==> config.mk <==
export PLATFORM = asap7
export DESIGN_NAME = sync_fifo_flags
export DESIGN_NICKNAME = d
export VERILOG_FILES = /design/src/rtl/fifo_pkg.sv /design/src/rtl/fifo_mem.sv /design/src/rtl/sync_fifo_flags.sv
export SDC_FILE = /design/constraint.sdc
export NUM_CORES = 1
export LEC_CHECK = 0
export BUFFER_PORTS_ARGS = -buffer_cell BUFx2_ASAP7_75t_R
export CAP_MARGIN = 0
export CORE_UTILIZATION = 55
export CORNER = BC
export DETAILED_ROUTE_END_ITERATION = 10
export GPL_ROUTABILITY_DRIVEN = 0
export GPL_TIMING_DRIVEN = 0
export PLACE_DENSITY = 0.73
export SYNTH_ARGS = -nofsm -noshare
export SYNTH_HDL_FRONTEND = slang
export SYNTH_SLANG_ARGS = --single-unit
export TNS_END_PERCENT = 100
==> constraint.sdc <==
# times in ps, capacitances in fF
create_clock -name clk -period 660 [get_ports clk]
set_clock_uncertainty 20 [all_clocks]
set_input_delay 66 -clock clk [delete_from_list [all_inputs] [get_ports clk]]
set_output_delay 66 -clock clk [all_outputs]
set_load 0.5 [all_outputs]
==> src/rtl/fifo_pkg.sv <==
// Shared FIFO definitions: address-width helper and the status flag bundle.
// Both the synchronous and the dual-clock FIFO use this package.
package fifo_pkg;

    // Number of address bits needed to index a FIFO of 'depth' entries.
    // The result is never less than 1.
    function automatic int addr_w(input int depth);
        return (depth > 1) ? $clog2(depth) : 1;
    endfunction

    // Registered occupancy flags.
    typedef struct packed {
        logic full;
        logic empty;
        logic almost_full;
        logic almost_empty;
    } fifo_status_t;

endpackage

==> src/rtl/fifo_mem.sv <==
// WIDTH x DEPTH storage with one synchronous write port and one registered
// read port. The storage array and the read register have no reset, so the
// tools are free to map them onto block RAM.
module fifo_mem
    import fifo_pkg::*;
#(
    parameter int WIDTH  = 8,
    parameter int DEPTH  = 8,
    parameter int ADDR_W = addr_w(DEPTH)
) (
    input  logic              clk,
    input  logic              wr_en,
    input  logic [ADDR_W-1:0] wr_addr,
    input  logic [WIDTH-1:0]  wr_data,
    input  logic              rd_en,
    input  logic [ADDR_W-1:0] rd_addr,
    output logic [WIDTH-1:0]  rd_data
);

    logic [WIDTH-1:0] mem_q [DEPTH];
    logic [WIDTH-1:0] rd_data_q;

    // Write the array and register the read word; the read register holds its value when idle.
    always_ff @(posedge clk) begin
        if (wr_en) begin
            mem_q[wr_addr] <= wr_data;
        end
        if (rd_en) begin
            rd_data_q <= mem_q[rd_addr];
        end
    end

    assign rd_data = rd_data_q;

endmodule

==> src/rtl/sync_fifo_flags.sv <==
// Single-clock FIFO with an occupancy count, almost-full and almost-empty
// thresholds, sticky overflow/underflow flags and a read-data-valid strobe.
// All flags are registered but are computed from the next count, so they
// change on the same edge as the count.
module sync_fifo_flags
    import fifo_pkg::*;
#(
    parameter int WIDTH    = 8,
    parameter int DEPTH    = 8,
    parameter int AF_LEVEL = 6,
    parameter int AE_LEVEL = 1
) (
    input  logic                     clk,
    input  logic                     rst_n,
    input  logic                     wr_EN,
    input  logic [WIDTH-1:0]         data_in,
    input  logic                     rd_EN,
    output logic [WIDTH-1:0]         data_out,
    output logic                     Dout_valid,
    output logic                     full,
    output logic                     empty,
    output logic                     almost_full,
    output logic                     almost_empty,
    output logic [$clog2(DEPTH):0]   count,
    input  logic                     err_clr,
    output logic                     overflow,
    output logic                     underflow
);

    localparam int ADDR_W = addr_w(DEPTH);
    localparam int PTR_W  = ADDR_W + 1;
    localparam int CNT_W  = $clog2(DEPTH) + 1;

    // Reject illegal parameter sets while the design is being elaborated.
    if ((DEPTH < 2) || ((DEPTH & (DEPTH - 1)) != 0)) begin : g_bad_depth
        $error("sync_fifo_flags: DEPTH must be a power of 2 and at least 2");
    end
    if (!((AE_LEVEL >= 0) && (AE_LEVEL < AF_LEVEL) && (AF_LEVEL <= DEPTH))) begin : g_bad_levels
        $error("sync_fifo_flags: need 0 <= AE_LEVEL < AF_LEVEL <= DEPTH");
    end

    // Pointers carry one extra wrap bit; the low ADDR_W bits address the array.
    logic [PTR_W-1:0] wr_ptr_q, wr_ptr_d;
    logic [PTR_W-1:0] rd_ptr_q, rd_ptr_d;
    logic [CNT_W-1:0] count_q, count_d;
    fifo_status_t     status_q, status_d;
    logic             overflow_q, overflow_d;
    logic             underflow_q, underflow_d;
    logic             dout_valid_q, dout_valid_d;
    // Set by the first accepted read after reset. Until then data_out is
    // forced to zero, because the RAM read register itself is never reset.
    logic             data_seen_q, data_seen_d;

    logic             wr_acc;
    logic             rd_acc;
    logic [WIDTH-1:0] mem_rd_data;

    // Accept decisions, next pointers, next count and the flags derived from that next count.
    always_comb begin
        // Acceptance uses only the registered flags. A slot freed by a read
        // therefore cannot be refilled in the same cycle, and an empty FIFO
        // never passes a word straight through to the output.
        wr_acc       = wr_EN && !status_q.full;
        rd_acc       = rd_EN && !status_q.empty;

        wr_ptr_d     = wr_ptr_q + PTR_W'(wr_acc);
        rd_ptr_d     = rd_ptr_q + PTR_W'(rd_acc);
        count_d      = count_q + CNT_W'(wr_acc) - CNT_W'(rd_acc);

        status_d.full         = (count_d == CNT_W'(DEPTH));
        status_d.empty        = (count_d == '0);
        status_d.almost_full  = (count_d >= CNT_W'(AF_LEVEL));
        status_d.almost_empty = (count_d <= CNT_W'(AE_LEVEL));

        // Error flags are sticky. When a new error and err_clr arrive in the
        // same cycle, the new error wins.
        overflow_d   = (wr_EN && status_q.full)  || (overflow_q  && !err_clr);
        underflow_d  = (rd_EN && status_q.empty) || (underflow_q && !err_clr);

        dout_valid_d = rd_acc;
        data_seen_d  = data_seen_q || rd_acc;
    end

    // State registers: asynchronous reset, released synchronously by the reset source.
    always_ff @(posedge clk or negedge rst_n) begin
        if (!rst_n) begin
            wr_ptr_q     <= '0;
            rd_ptr_q     <= '0;
            count_q      <= '0;
            status_q     <= '{full: 1'b0, empty: 1'b1, almost_full: 1'b0, almost_empty: 1'b1};
            overflow_q   <= 1'b0;
            underflow_q  <= 1'b0;
            dout_valid_q <= 1'b0;
            data_seen_q  <= 1'b0;
        end else begin
            wr_ptr_q     <= wr_ptr_d;
            rd_ptr_q     <= rd_ptr_d;
            count_q      <= count_d;
            status_q     <= status_d;
            overflow_q   <= overflow_d;
            underflow_q  <= underflow_d;
            dout_valid_q <= dout_valid_d;
            data_seen_q  <= data_seen_d;
        end
    end

    fifo_mem #(
        .WIDTH  (WIDTH),
        .DEPTH  (DEPTH),
        .ADDR_W (ADDR_W)
    ) u_mem (
        .clk     (clk),
        .wr_en   (wr_acc),
        .wr_addr (wr_ptr_q[ADDR_W-1:0]),
        .wr_data (data_in),
        .rd_en   (rd_acc),
        .rd_addr (rd_ptr_q[ADDR_W-1:0]),
        .rd_data (mem_rd_data)
    );

    assign data_out     = data_seen_q ? mem_rd_data : '0;
    assign Dout_valid   = dout_valid_q;
    assign full         = status_q.full;
    assign empty        = status_q.empty;
    assign almost_full  = status_q.almost_full;
    assign almost_empty = status_q.almost_empty;
    assign count        = count_q;
    assign overflow     = overflow_q;
    assign underflow    = underflow_q;

endmodule
==> asap7_excerpts/config.mk <==
# Excerpt of asap7/config.mk
# A value set with ?= is a default, which the design's own settings replace.
export DONT_USE_CELLS          = *x1p*_ASAP7* *xp*_ASAP7*
export DONT_USE_CELLS          += SDF* ICG*
export MIN_ROUTING_LAYER       ?= M2
export MIN_CLK_ROUTING_LAYER   ?= M4
export MAX_ROUTING_LAYER       ?= M7
==> asap7_excerpts/tech.lef <==
# Excerpt of asap7/lef/asap7_tech_1x_201209.lef
LAYER M1
  TYPE ROUTING ;
  DIRECTION VERTICAL ;
  PITCH 0.036 ;
  WIDTH 0.018 ;
END M1
LAYER M2
  TYPE ROUTING ;
  DIRECTION HORIZONTAL ;
  WIDTH 0.018 ;
  PITCH 0.045 0.036 ;
END M2
LAYER M3
  TYPE ROUTING ;
  DIRECTION VERTICAL ;
  PITCH 0.036 ;
  WIDTH 0.018 ;
END M3
LAYER M4
  TYPE ROUTING ;
  DIRECTION HORIZONTAL ;
  PITCH 0.048 ;
  WIDTH 0.024 ;
END M4
LAYER M5
  TYPE ROUTING ;
  DIRECTION VERTICAL ;
  PITCH 0.048 ;
  WIDTH 0.024 ;
END M5
LAYER M6
  TYPE ROUTING ;
  DIRECTION HORIZONTAL ;
  PITCH 0.064 ;
  WIDTH 0.032 ;
END M6
LAYER M7
  TYPE ROUTING ;
  DIRECTION VERTICAL ;
  PITCH 0.064 ;
  WIDTH 0.032 ;
  TYPE ROUTING ;
  DIRECTION VERTICAL ;
END M7
# Excerpt of asap7/lef/asap7sc7p5t_28_R_1x_220121a.lef
SITE asap7sc7p5t
  CLASS CORE ;
  SIZE 0.054 BY 0.270 ;
END asap7sc7p5t
==> asap7_excerpts/setRC.tcl <==
# Excerpt of asap7/setRC.tcl
# Resistance in kohm and capacitance in fF, per um of wire. Final timing uses extracted values instead.
set_layer_rc -layer M2 -resistance 4.62311E-02 -capacitance 1.84542E-01
set_layer_rc -layer M3 -resistance 3.63251E-02 -capacitance 1.53955E-01
set_layer_rc -layer M4 -resistance 2.03083E-02 -capacitance 1.89434E-01
set_layer_rc -layer M5 -resistance 1.93005E-02 -capacitance 1.71593E-01
set_layer_rc -layer M6 -resistance 1.18619E-02 -capacitance 1.76146E-01
set_layer_rc -layer M7 -resistance 1.25311E-02 -capacitance 1.47030E-01
set_wire_rc -signal -resistance 3.23151E-02 -capacitance 1.73323E-01
set_wire_rc -clock -resistance 5.13971E-02 -capacitance 1.44549E-01
==> asap7_excerpts/cells.lib <==
/* An excerpt, not the whole library; the values are those that the flow read. Cells: for some kinds
   of gate, the type with the most total area after synthesis of run 1. Some cells of the worst
   setup path after synthesis of run 1 are included. Delay tables are given for some arcs of that
   path. Of an arc's conditions, only those that set its delay on the path are kept. Units and
   nominal conditions, the same in each file, are given once. Everything else is left out. */
/* asap7/lib/NLDM/asap7sc7p5t_OA_RVT_FF_nldm_211120.lib.gz */
library (asap7sc7p5t_OA_RVT_FF_nldm_211120) {
  delay_model : table_lookup;
  capacitive_load_unit (1,ff);
  leakage_power_unit : "1pW";
  time_unit : "1ps";
  voltage_unit : "1V";
  nom_temperature : 0;
  nom_voltage : 0.77;
  operating_conditions (PVT_0P77V_0C) {
    process : 1;
    temperature : 0;
    voltage : 0.77;
  }
  lu_table_template (delay_template_7x7_x1) {
    variable_1 : input_net_transition;
    variable_2 : total_output_net_capacitance;
  }
  cell (OA211x2_ASAP7_75t_R) {
    area : 0.11664;
    pin (Y) {
      direction : output;
      function : "(A1 * B * C) + (A2 * B * C)";
      max_capacitance : 92.16;
      timing () {
        related_pin : "C";
        timing_sense : positive_unate;
        timing_type : combinational;
        when : "(A1 * A2 * B)";
        cell_fall (delay_template_7x7_x1) {
          index_1 ("5, 10, 20, 40, 80, 160, 320");
          index_2 ("1.44, 2.88, 5.76, 11.52, 23.04, 46.08, 92.16");
          values ( \
            "27.1437, 30.0481, 34.6625, 42.3958, 56.3538, 83.3534, 137.074", \
            "28.6706, 31.5883, 36.2155, 43.9349, 57.895, 84.929, 138.605", \
            "31.9513, 34.8739, 39.486, 47.2416, 61.2327, 88.2592, 141.959", \
            "39.046, 41.9706, 46.5695, 54.2892, 68.2576, 95.2904, 148.977", \
            "51.105, 54.2167, 59.0118, 66.8086, 80.8461, 107.709, 161.442", \
            "68.6112, 72.0345, 77.2663, 85.5249, 99.8177, 126.838, 180.398", \
            "94.7547, 98.6063, 104.514, 113.382, 128.08, 155.176, 208.584" \
          );
        }
      }
    }
    pin (A1) {
      direction : input;
      capacitance : 0.541166;
    }
    pin (A2) {
      direction : input;
      capacitance : 0.570419;
    }
    pin (B) {
      direction : input;
      capacitance : 0.437017;
    }
    pin (C) {
      direction : input;
      capacitance : 0.447261;
    }
  }
  cell (OA21x2_ASAP7_75t_R) {
    area : 0.10206;
    leakage_power () {
      value : 118.393;
    }
    pin (Y) {
      direction : output;
      function : "(A1 * B) + (A2 * B)";
      max_capacitance : 92.16;
    }
    pin (A1) {
      direction : input;
      capacitance : 0.618357;
    }
    pin (A2) {
      direction : input;
      capacitance : 0.64849;
    }
    pin (B) {
      direction : input;
      capacitance : 0.636321;
    }
  }
}
/* asap7/lib/NLDM/asap7sc7p5t_SIMPLE_RVT_FF_nldm_211120.lib.gz */
library (asap7sc7p5t_SIMPLE_RVT_FF_nldm_250407) {
  lu_table_template (delay_template_7x7) {
    variable_1 : input_net_transition;
    variable_2 : total_output_net_capacitance;
  }
  cell (NAND2x1_ASAP7_75t_R) {
    area : 0.08748;
    cell_leakage_power : 73.0228;
    leakage_power () {
      value : 73.0228;
    }
    pin (Y) {
      direction : output;
      function : "(!A) + (!B)";
      max_capacitance : 46.08;
    }
    pin (A) {
      direction : input;
      capacitance : 1.07898;
    }
    pin (B) {
      direction : input;
      capacitance : 1.08055;
    }
  }
  cell (NAND2x2_ASAP7_75t_R) {
    area : 0.1458;
    pin (Y) {
      direction : output;
      function : "(!A) + (!B)";
      max_capacitance : 92.16;
      timing () {
        related_pin : "A";
        timing_sense : negative_unate;
        timing_type : combinational;
        cell_rise (delay_template_7x7) {
          index_1 ("5, 10, 20, 40, 80, 160, 320");
          index_2 ("1.44, 2.88, 5.76, 11.52, 23.04, 46.08, 92.16");
          values ( \
            "7.70223, 9.71987, 13.6363, 21.3366, 36.6264, 67.135, 128.084", \
            "9.34862, 11.3785, 15.3199, 23.0438, 38.3531, 68.8662, 129.848", \
            "12.2252, 14.6549, 18.7669, 26.515, 41.8539, 72.3806, 133.367", \
            "16.3774, 19.5022, 24.8643, 33.517, 48.88, 79.4439, 140.475", \
            "22.4811, 26.5498, 33.5988, 44.9362, 62.9085, 93.5507, 154.657", \
            "31.7285, 37.1278, 46.3945, 61.2255, 84.9883, 121.485, 183.076", \
            "46.8582, 53.7978, 65.5195, 85.1937, 116.415, 164.683, 238.864" \
          );
        }
      }
    }
    pin (A) {
      direction : input;
      capacitance : 2.09909;
    }
    pin (B) {
      direction : input;
      capacitance : 2.22176;
    }
  }
}
/* asap7/lib/NLDM/asap7sc7p5t_SEQ_RVT_FF_nldm_220123.lib */
library (asap7sc7p5t_SEQ_RVT_FF_nldm_220123) {
  cell (DFFHQNx1_ASAP7_75t_R) {
    area : 0.2916;
    leakage_power () {
      value : 150.698;
    }
    pin (QN) {
      direction : output;
      function : "IQN";
      max_capacitance : 46.08;
    }
    pin (CLK) {
      direction : input;
      capacitance : 0.52201;
    }
    pin (D) {
      direction : input;
      capacitance : 0.62135;
    }
    ff (IQN,IQNN) {
      clocked_on : "CLK";
      next_state : "!D";
    }
  }
}
The excerpt's cells in the synthesized netlist of run 1
cells by type
  cell type         count  area (µm²)
  DFFHQNx1          72     20.995
  NAND2x1           84     7.348
  OA21x2            49     5.001
  OA211x2           41     4.782
  NAND2x2           2      0.292
  other types (25)  203    21.797
  all cells         451    60.215

Worst setup path after synthesis of run 1, arc by arc
Ideal clock, no wire load.

start of the path
  kind = input to register
  input arrival = 66.0 ps

arcs
  cell type  arc      transitions   input transition (ps)  fanout  load (fF)  cell delay (ps)
  NAND2x2    A -> Y   fall -> rise  0.0                    6       5.20       11.2
  INVx2      A -> Y   rise -> fall  22.5                   5       4.17       12.2
  BUFx2      A -> Y   fall -> fall  15.1                   10      6.23       23.2
  NAND2x1    A -> Y   fall -> rise  18.5                   1       2.24       16.4
  FAx1       B -> SN  rise -> fall  20.4                   3       2.33       50.7
  AND2x2     A -> Y   fall -> fall  42.7                   3       1.69       26.0
  OA211x2    C -> Y   fall -> fall  9.0                    1       0.62       26.7

at the end point
  arrival time = 232.5 ps
  data required time = 634.1 ps
  path slack = 401.6 ps

==> metrics.yaml, run 1 <==
status:
  run_status: "complete, no violations"
global_routing:
  grt_max_degree: 19
  first_global_vias: 3692
  track_usage: 0.0929
  grt_pass1_wl_um: 1770
  grt-ovfl-total: 0
cts:
  h-tree-depth: 3
  numCtsBuffers: 9
  clkLatencyLatePin_ps: 49
  clk_pin_slew_ps: 32
  cts_num_sinks: 90
  clock_path_buffers: 2
  cts_resized: 0
  clock-root-buffer: "BUFx2"
  cts_tree: "built"
floorplanning:
  start_util: 0.563
  fp-row-count: 38
  dieArea_um2: 155
  coreArea_um2: 107
  dieWidth_um: 12.5
  ios: 32
  die_y_um: 12.5
critical_path:
  rr_startpoint: "empty"
  crit_type: "register to register"
  r2r_cells: 7
  crit_fanout: 10
  rr_endpoint: "full"
  end_kind: "register"
  cp-start-kind: "register"
  r2r_slack_ps: 393
  required_ps: 688
  critPathArrivalTime_ps: 295
detailed_routing:
  vias_per_cell: 6.66
  routedWlPerCell_um: 1.90
  route.m3.wl_um: 525
  dr.max_layer_used: "M5"
  drc: 0
  routedLengthm2_um: 448
  vias: 3945
  dr_wl_m4_um: 122
  wl_um: 1120
  drt_iter0_drc: 95
  ant_nets: 0
  drt_first_pass_iters: 4
cells_and_area:
  drive_above_1_share: 0.360
  area_growth_pct: 11.7
  antenna_cells: 0
  fin_area_um2: 67.2
  utilization: 0.629
  nets: 525
  layout_common_cells: "84 x NAND2x1, 72 x DFFHQNx1, 58 x INVx1"
  final_common_cell: "NAND2x1"
  final_cell_count_no_fill: 592
place:
  dpl.cell_count: 575
  portBuffers: 31
  place_area_um2: 65.4
  hpwl_um: 822
timing:
  rsz0062_at_grt: "no"
  clock.fmax_ghz: 3.75
  min_period_ps: 267
  setup_viol: 0
  period_share: 0.404
  hold_violations: 0
  finalMaxSlewViolations: 0
  relSlewSlack: 0.803
  fin_tns_setup_ps: 0
  worst_slew_pin_slew_ps: 63.0
power_and_ir_drop:
  finalPower_mw: 1.10
  power_density_mw_per_mm2: 16300
  peakVddDrop_mv: 5.37
  leakagePower_nw: 39.7
logic_synthesis:
  avgSynthCellArea_um2: 0.134
  ys_seq_area_frac: 0.462
  yosysWarnings: 1
  async_reset_ff_frac: 0.200
  ys_ff_latch: 90
  ys.flop_type: "DFFHQNx1"
  synth_area_um2: 60.2
  ys_types: 30
  synth_cells: 451
job:
  drv_cap: 0
min_path:
  min_path_type: "primary input to async pin"
-- metrics by stage --
step	setup WS, ps	hold slack [ps]
floorplan	402	20.2
global placement	365	24.9
detailed placement	365	24.9
CTS	392	8.36
global route	385	6.53
finish	393	8.51
-- cells in the mapped netlist, types with 7 or more instances --
| cell type | count | area (um2) |
|---|---|---|
| NAND2x1 | 84 | 7.35 |
| DFFHQNx1 | 72 | 21.0 |
| INVx1 | 58 | 2.54 |
| OA21x2 | 49 | 5.00 |
| OA211x2 | 41 | 4.78 |
| NOR2x1 | 26 | 2.27 |
| OR3x1 | 19 | 1.66 |
| DFFASRHQNx1 | 18 | 6.82 |
| AO21x1 | 17 | 1.49 |
| BUFx3 | 17 | 1.49 |
| BUFx2 | 7 | 0.510 |
-- routing by layer --
metal  vias up  GRT usage
M2        2174      0.228
M5           0     0.0287
M6           0          0
M1        1565          -
M4          26     0.0191
M3         180      0.180
M7           -          0
-- cell families after synthesis --
kind of cell	Yosys count	synth area share
compound gates	111	0.195
xor+xnor	8	0.0213
fa+ha+maj	1	0.00339
buf+inv	90	0.0927
flops	90	0.462
other cells	1	0.000726
simple gates	150	0.224
-- area by class of cell --
type,count,area (um2)
sequential,90,27.8
fill,606,39.7
clock inverter,3,0.219
buffer,30,2.93
multi-input combinational,270,26.8
tie,18,0.787
clock buffer,13,1.52
tap,76,2.22
inverter,60,2.65
timing repair buffer,32,2.33
-- worst max path at each step --
stage	from	endpoint
after floorplan	rd_EN	full
final	empty	full
after detailed placement	rd_EN	full
after global placement	rd_EN	full
after CTS	empty	full
after global routing	empty	full
-- critical path: stages (launching register included) --
cell	delay [ps]
DFFASRHQNx1	53
NAND2x2	20
INVx2	14
BUFx2	26
NAND2x1	19
FAx1	56
AND2x2	29
OA211x2	27
-- sequential cells by signal, indices dropped and copies added, names as in the netlist --
signal         cells
underflow          1
overflow           1
u_mem.mem_q       64
count              4
Dout_valid         1
rd_ptr_q           3
wr_ptr_q           3
empty              1
full               1
data_seen_q        1
almost_full        1
almost_empty       1
u_mem.rd_data      8
-- power breakdown --
| part | switching [mW] | leakage, nW | internal (mW) |
|---|---|---|---|
| Combinational | 0.221 | 25.9 | 0.293 |
| Sequential | 0.0789 | 12.5 | 0.376 |
| Clock | 0.0707 | 1.35 | 0.0569 |
-- repair_timing --
item	in CTS	in global routing
hold buffers	1	0
hold endpoints to repair	6	0
setup buffers	0	0
Note: power is estimated with default switching activity, not from simulation.
==> run 2, diff against run 1 <==
==> constraint.sdc (replaced) <==
# times in ps, capacitances in fF
create_clock -name clk -period 270 [get_ports clk]
set_clock_uncertainty 20 [all_clocks]
set_input_delay 27 -clock clk [delete_from_list [all_inputs] [get_ports clk]]
set_output_delay 27 -clock clk [all_outputs]
set_load 0.5 [all_outputs]
==> metrics.yaml, run 2 (synthesis results as in run 1) <==
status:
  run_status: "complete, no violations"  # unchanged
min_path:
  min_to: "u_mem.mem_q[0][5]"
  min_path_type: "primary input to register"  # was primary input to async pin
  min-delay-start: "data_in[5]"
  holdPathStages: 4
cts:
  clk_pin_slew_ps: 33  # was 32 ps
  h-tree-depth: 3  # unchanged
  clock-root-buffer: "BUFx2"  # unchanged
  numCtsBuffers: 9  # unchanged
  clkLatencyLatePin_ps: 49  # about the same
  clock_path_buffers: 2  # unchanged
  cts_tree: "built"  # unchanged
  cts_num_sinks: 90  # unchanged
cells_and_area:
  fillCellCount: 606  # unchanged
  layout.area.seq_um2: 27.8  # unchanged
  fin_area_um2: 69.5  # was 67.2 um2
  regMostFlops: "u_mem.mem_q"  # unchanged
  final_common_cell: "NAND2x1"  # unchanged
  multi_input_area_um2: 26.8  # unchanged
  nets: 556  # was 525
  drive_above_1_share: 0.397  # was 0.360
  final_cell_count_no_fill: 623  # was 592
  largest_reg_flops: 64  # unchanged
  utilization: 0.650  # was 0.629
  layout_common_cells: "84 x NAND2x1, 78 x BUFx2, 72 x DFFHQNx1"  # was 84 x NAND2x1, 72 x DFFHQNx1, 58 x INVx1
  antenna_cells: 0  # unchanged
  area_growth_pct: 15.5  # was 11.7%
timing:
  worst_slew_pin_slew_ps: 63.0  # about the same
  rsz0062_at_grt: "no"  # unchanged
  min_period_ps: 251  # was 267 ps
  clock.fmax_ghz: 3.98  # was 3.75 GHz
  hold_violations: 0  # unchanged
  fin_ws_ps: 18.8  # was 393 ps
  holdWs_ps: 3.73  # was 8.51 ps
  fin_tns_setup_ps: 0  # unchanged
  finalMaxSlewViolations: 0  # unchanged
  relSlewSlack: 0.803  # about the same
  period_share: 0.930  # was 0.404
  setup_viol: 0  # unchanged
detailed_routing:
  vias_per_cell: 6.60  # was 6.66
  ant_nets: 0  # unchanged
  vias: 4110  # was 3945
  drt_first_pass_iters: 4  # unchanged
  route.m3.wl_um: 552  # was 525 um
  routedWlPerCell_um: 1.86  # was 1.90 um
  drc: 0  # unchanged
  routedLengthm2_um: 459  # was 448 um
  wl_um: 1160  # was 1120 um
  dr_wl_m4_um: 118  # was 122 um
  drt_iter0_drc: 104  # was 95
power_and_ir_drop:
  finalPower_mw: 2.72  # was 1.10 mW
  peakVddDrop_mv: 13.1  # was 5.37 mV
  leakagePower_nw: 41.1  # was 39.7 nW
  power_density_mw_per_mm2: 39100  # was 16300 mW/mm2
critical_path:
  rr_startpoint: "empty"  # unchanged
  crit_fanout: 10  # unchanged
  crit_type: "register to register"  # unchanged
  end_kind: "register"  # unchanged
  crit_slowest_cell: "DFFASRHQNx1"  # was FAx1
  required_ps: 288  # was 688 ps
  r2r_cells: 8  # was 7
  critPathArrivalTime_ps: 270  # was 295 ps
  cp-start-kind: "register"  # unchanged
  path_cells: "NAND2x2, INVx2, BUFx2, NAND2x1, FAx1, BUFx3, AND2x2, AND4x1"  # was NAND2x2, INVx2, BUFx2, NAND2x1, FAx1, AND2x2, OA211x2
  critPathMaxStageDelay_ps: 53  # was 56 ps
  rr_endpoint: "empty"  # was full
  r2r_slack_ps: 19  # was 393 ps
place:
  hpwl_um: 822  # unchanged
  portBuffers: 31  # unchanged
  place_ws_ps: 4.64  # was 365 ps
  dpl.cell_count: 575  # unchanged
  place_area_um2: 65.4  # unchanged
global_routing:
  first_global_vias: 3823  # was 3692
  grt_max_degree: 19  # unchanged
  grt_pass1_wl_um: 1820  # was 1770 um
  track_usage: 0.0955  # was 0.0929
  grt-ovfl-total: 0  # unchanged
floorplanning:
  dieWidth_um: 12.5  # unchanged
  dieArea_um2: 155  # unchanged
  coreArea_um2: 107  # unchanged
  fp-row-count: 38  # unchanged
  die_y_um: 12.5  # unchanged
  ios: 32  # unchanged
  start_util: 0.563  # unchanged
job:
  drv_cap: 0  # unchanged
## run 2: repair_timing
item	4_1_cts	5_1_grt
hold buffers	28	2
setup endpoints to repair	0	2
setup buffers	0	2
gates resized for setup	0	0
endpoints found under the hold margin	88	3
## run 2: worst max-delay path: cells and delay by family, from the launching register on
kind,cells,cell delay (ps)
AND/OR/NAND/NOR,4,76
buffers and inverters,3,58
flip-flops,1,53
adder cells (fa/ha/maj),1,32
## run 2: layer usage
| metal | global-route usage | up-vias | share of wire |
|---|---|---|---|
| M7 | 0 | - | 0 |
| M6 | 0 | 0 | 0 |
| M5 | 0.0292 | 0 | 0.022 |
| M4 | 0.0183 | 28 | 0.10 |
| M3 | 0.190 | 216 | 0.48 |
| M2 | 0.231 | 2239 | 0.40 |
| M1 | - | 1627 | - |
## run 2: area by class of cell
cell class | count | share of cell area
buffer | 30 | 0.0421
clock buffer | 13 | 0.0218
clock inverter | 3 | 0.00315
inverter | 60 | 0.0382
multi-input combinational | 270 | 0.385
sequential | 90 | 0.400
tap | 76 | 0.0319
tie | 18 | 0.0113
timing repair buffer | 63 | 0.0665
## run 2: worst max path at each step
stage,end,from,depth (start not counted)
finish,empty,empty,8
global placement,full,empty,7
global route,empty,empty,8
detailed placement,full,empty,7
floorplan,full,empty,7
CTS,full,empty,7
## run 2: power by group
part           switching, mW  leakage, nW  internal (mW)  total [mW]
sequential             0.193         12.5          0.920        1.11
combinational          0.550         27.3          0.740        1.29
clock                  0.173         1.35          0.139       0.313
==> run 3, diff against run 2 <==
--- a/config.mk
+++ b/config.mk
@@ -7,12 +7,12 @@
 export LEC_CHECK = 0
 export BUFFER_PORTS_ARGS = -buffer_cell BUFx2_ASAP7_75t_R
 export CAP_MARGIN = 0
-export CORE_UTILIZATION = 55
+export CORE_UTILIZATION = 38
 export CORNER = BC
 export DETAILED_ROUTE_END_ITERATION = 10
 export GPL_ROUTABILITY_DRIVEN = 0
 export GPL_TIMING_DRIVEN = 0
-export PLACE_DENSITY = 0.73
+export PLACE_DENSITY = 0.53
 export SYNTH_ARGS = -nofsm -noshare
 export SYNTH_HDL_FRONTEND = slang
 export SYNTH_SLANG_ARGS = --single-unit
==> metrics.yaml, run 3 (synthesis results as in run 1) <==
timing:
  relSlewSlack: 0.807  # was 0.803
  fin_ws_ps: 18.6  # was 18.8 ps
  min_period_ps: 251  # about the same
  period_share: 0.931  # was 0.930
  clock.fmax_ghz: 3.98  # about the same
  worst_slew_pin_slew_ps: 61.8  # was 63.0 ps
  finalMaxSlewViolations: 0  # unchanged
  rsz0062_at_grt: "no"  # unchanged
  hold_violations: 0  # unchanged
  fin_tns_setup_ps: 0  # unchanged
  setup_viol: 0  # unchanged
critical_path:
  critPathMaxStageDelay_ps: 52  # was 53 ps
  r2r_cells: 8  # unchanged
  r2r_slack_ps: 19  # about the same
  rr_endpoint: "empty"  # unchanged
  rr_startpoint: "empty"  # unchanged
  crit_fanout: 10  # unchanged
  crit_type: "register to register"  # unchanged
  required_ps: 287  # was 288 ps
  cp-start-kind: "register"  # unchanged
  end_kind: "register"  # unchanged
  critPathArrivalTime_ps: 268  # was 270 ps
  crit_slowest_cell: "DFFASRHQNx1"  # unchanged
  path_cells: "NAND2x2, INVx2, BUFx2, NAND2x1, FAx1, XNOR2x2, AND2x2, AND4x1"  # was NAND2x2, INVx2, BUFx2, NAND2x1, FAx1, BUFx3, AND2x2, AND4x1
global_routing:
  track_usage: 0.0755  # was 0.0955
  grt_pass1_wl_um: 1950  # was 1820 um
  first_global_vias: 3715  # was 3823
  grt-ovfl-total: 0  # unchanged
  grt_max_degree: 19  # unchanged
floorplanning:
  dieWidth_um: 14.6  # was 12.5 um
  dieArea_um2: 213  # was 155 um2
  fp-row-count: 46  # was 38
  coreArea_um2: 156  # was 107 um2
  die_y_um: 14.6  # was 12.5 um
  ios: 32  # unchanged
  start_util: 0.387  # was 0.563
power_and_ir_drop:
  clkPwrFrac: 0.142  # was 0.115
  seqPwrFrac: 0.398  # was 0.410
  switching_share: 0.329  # was 0.338
  p_sw_mw: 0.917  # about the same
  power_density_mw_per_mm2: 39600  # was 39100 mW/mm2
  cellInternalPower_mw: 1.87  # was 1.80 mW
  leakagePower_nw: 41.7  # was 41.1 nW
  share_comb_of_total_power: 0.460  # was 0.475
  finalPower_mw: 2.79  # was 2.72 mW
  peakVddDrop_mv: 8.34  # was 13.1 mV
cells_and_area:
  layout.area.seq_um2: 27.8  # unchanged
  nets: 553  # was 556
  antenna_cells: 0  # unchanged
  fin_area_um2: 70.4  # was 69.5 um2
  final_common_cell: "NAND2x1"  # unchanged
  fillCellCount: 828  # was 606
  layout_common_cells: "84 x NAND2x1, 72 x DFFHQNx1, 67 x BUFx2"  # was 84 x NAND2x1, 78 x BUFx2, 72 x DFFHQNx1
  final_cell_count_no_fill: 636  # was 623
  multi_input_area_um2: 26.8  # unchanged
  largest_reg_flops: 64  # unchanged
  area_growth_pct: 16.9  # was 15.5%
  regMostFlops: "u_mem.mem_q"  # unchanged
  drive_above_1_share: 0.393  # was 0.397
detailed_routing:
  routedLengthm2_um: 582  # was 459 um
  vias_per_cell: 6.41  # was 6.60
  drc: 0  # unchanged
  dr_wl_m4_um: 82  # was 118 um
  drt_first_pass_iters: 3  # was 4
  vias: 4076  # was 4110
  route.m3.wl_um: 569  # was 552 um
  wl_um: 1260  # was 1160 um
  routedWlPerCell_um: 1.98  # was 1.86 um
  dr.max_layer_used: "M5"  # unchanged
  drt_iter0_drc: 52  # was 104
  ant_nets: 0  # unchanged
min_path:
  holdPathStages: 5  # was 4
  min_to: "data_seen_q"  # was u_mem.mem_q[0][5]
  min_path_type: "primary input to register"  # unchanged
  min-delay-start: "rd_EN"  # was data_in[5]
cts:
  clkLatencyLatePin_ps: 49  # about the same
  cts_resized: 0  # unchanged
  clk_pin_slew_ps: 20  # was 33 ps
  cts_num_sinks: 90  # unchanged
  numCtsBuffers: 9  # unchanged
  clock_path_buffers: 2  # unchanged
  cts_tree: "built"  # unchanged
  h-tree-depth: 3  # unchanged
  clock-root-buffer: "BUFx4"  # was BUFx2
status:
  run_status: "complete, no violations"  # unchanged
place:
  place_ws_ps: -0.467  # was 4.64 ps
  dpl.cell_count: 591  # was 575
  portBuffers: 31  # unchanged
  place_area_um2: 65.9  # was 65.4 um2
  hpwl_um: 894  # was 822 um
job:
  drv_cap: 0  # unchanged
## run 3: changes by cell type in the layout (fill, tap and decap cells not counted), sizes merged
cell | before | now
INV | 63 | 62
BUF | 106 | 104
## run 3: worst max-delay path by stage
stage,start,to,slack (ps)
final,empty,empty,19
after global placement,empty,full,-0.2
after detailed placement,empty,full,-0.5
after global routing,empty,empty,12
after CTS,empty,empty,19
after floorplan,empty,full,25
## run 3: through the flow
stage / hold WS (ps) / utilization
2_1_floorplan: -18.8 / -
4_1_cts: 3.00 / 0.452
3_5_place_dp: 16.4 / 0.424
5_1_grt: 2.67 / 0.452
3_3_place_gp: 16.1 / 0.424
6_report: 4.69 / 0.452
## run 3: final cells by class
type                       instances  area share
sequential                        90       0.395
multi-input combinational        270       0.380
timing repair buffer              60      0.0623
buffer                            30      0.0416
tap                               92      0.0381
inverter                          60      0.0377
clock buffer                      14      0.0315
tie                               18      0.0112
clock inverter                     2     0.00207
## run 3: critical path, delay by kind of cell, from the launching register on
family / cells / cell delay [ps]
adder cells (fa/ha/maj): 1 / 18
AND/OR/NAND/NOR: 4 / 80
flip-flops: 1 / 52
buffers and inverters: 2 / 42
XOR/XNOR: 1 / 27
## run 3: power groups by stage
stage / registers [mW] / logic [mW] / clock network, mW
after floorplan: 1.11 / 1.09 / 0
after global placement: 1.13 / 1.26 / 0
after detailed placement: 1.13 / 1.26 / 0
after CTS: 1.11 / 1.29 / 0.402
after global routing: 1.12 / 1.35 / 0.417
final: 1.11 / 1.28 / 0.396
## run 3: what timing repair did
action                                  4_1_cts  5_1_grt
setup buffers                                 1        0
endpoints found under the setup margin        1        0
hold buffers                                 28        0
endpoints found under the hold margin        88        0
## run 3: layer usage
metal / track usage / vias up
M6: 0 / 0
M3: 0.138 / 124
M4: 0.0183 / 24
M5: 0.0226 / 0
M7: 0 / -
M1: - / 1622
M2: 0.191 / 2306
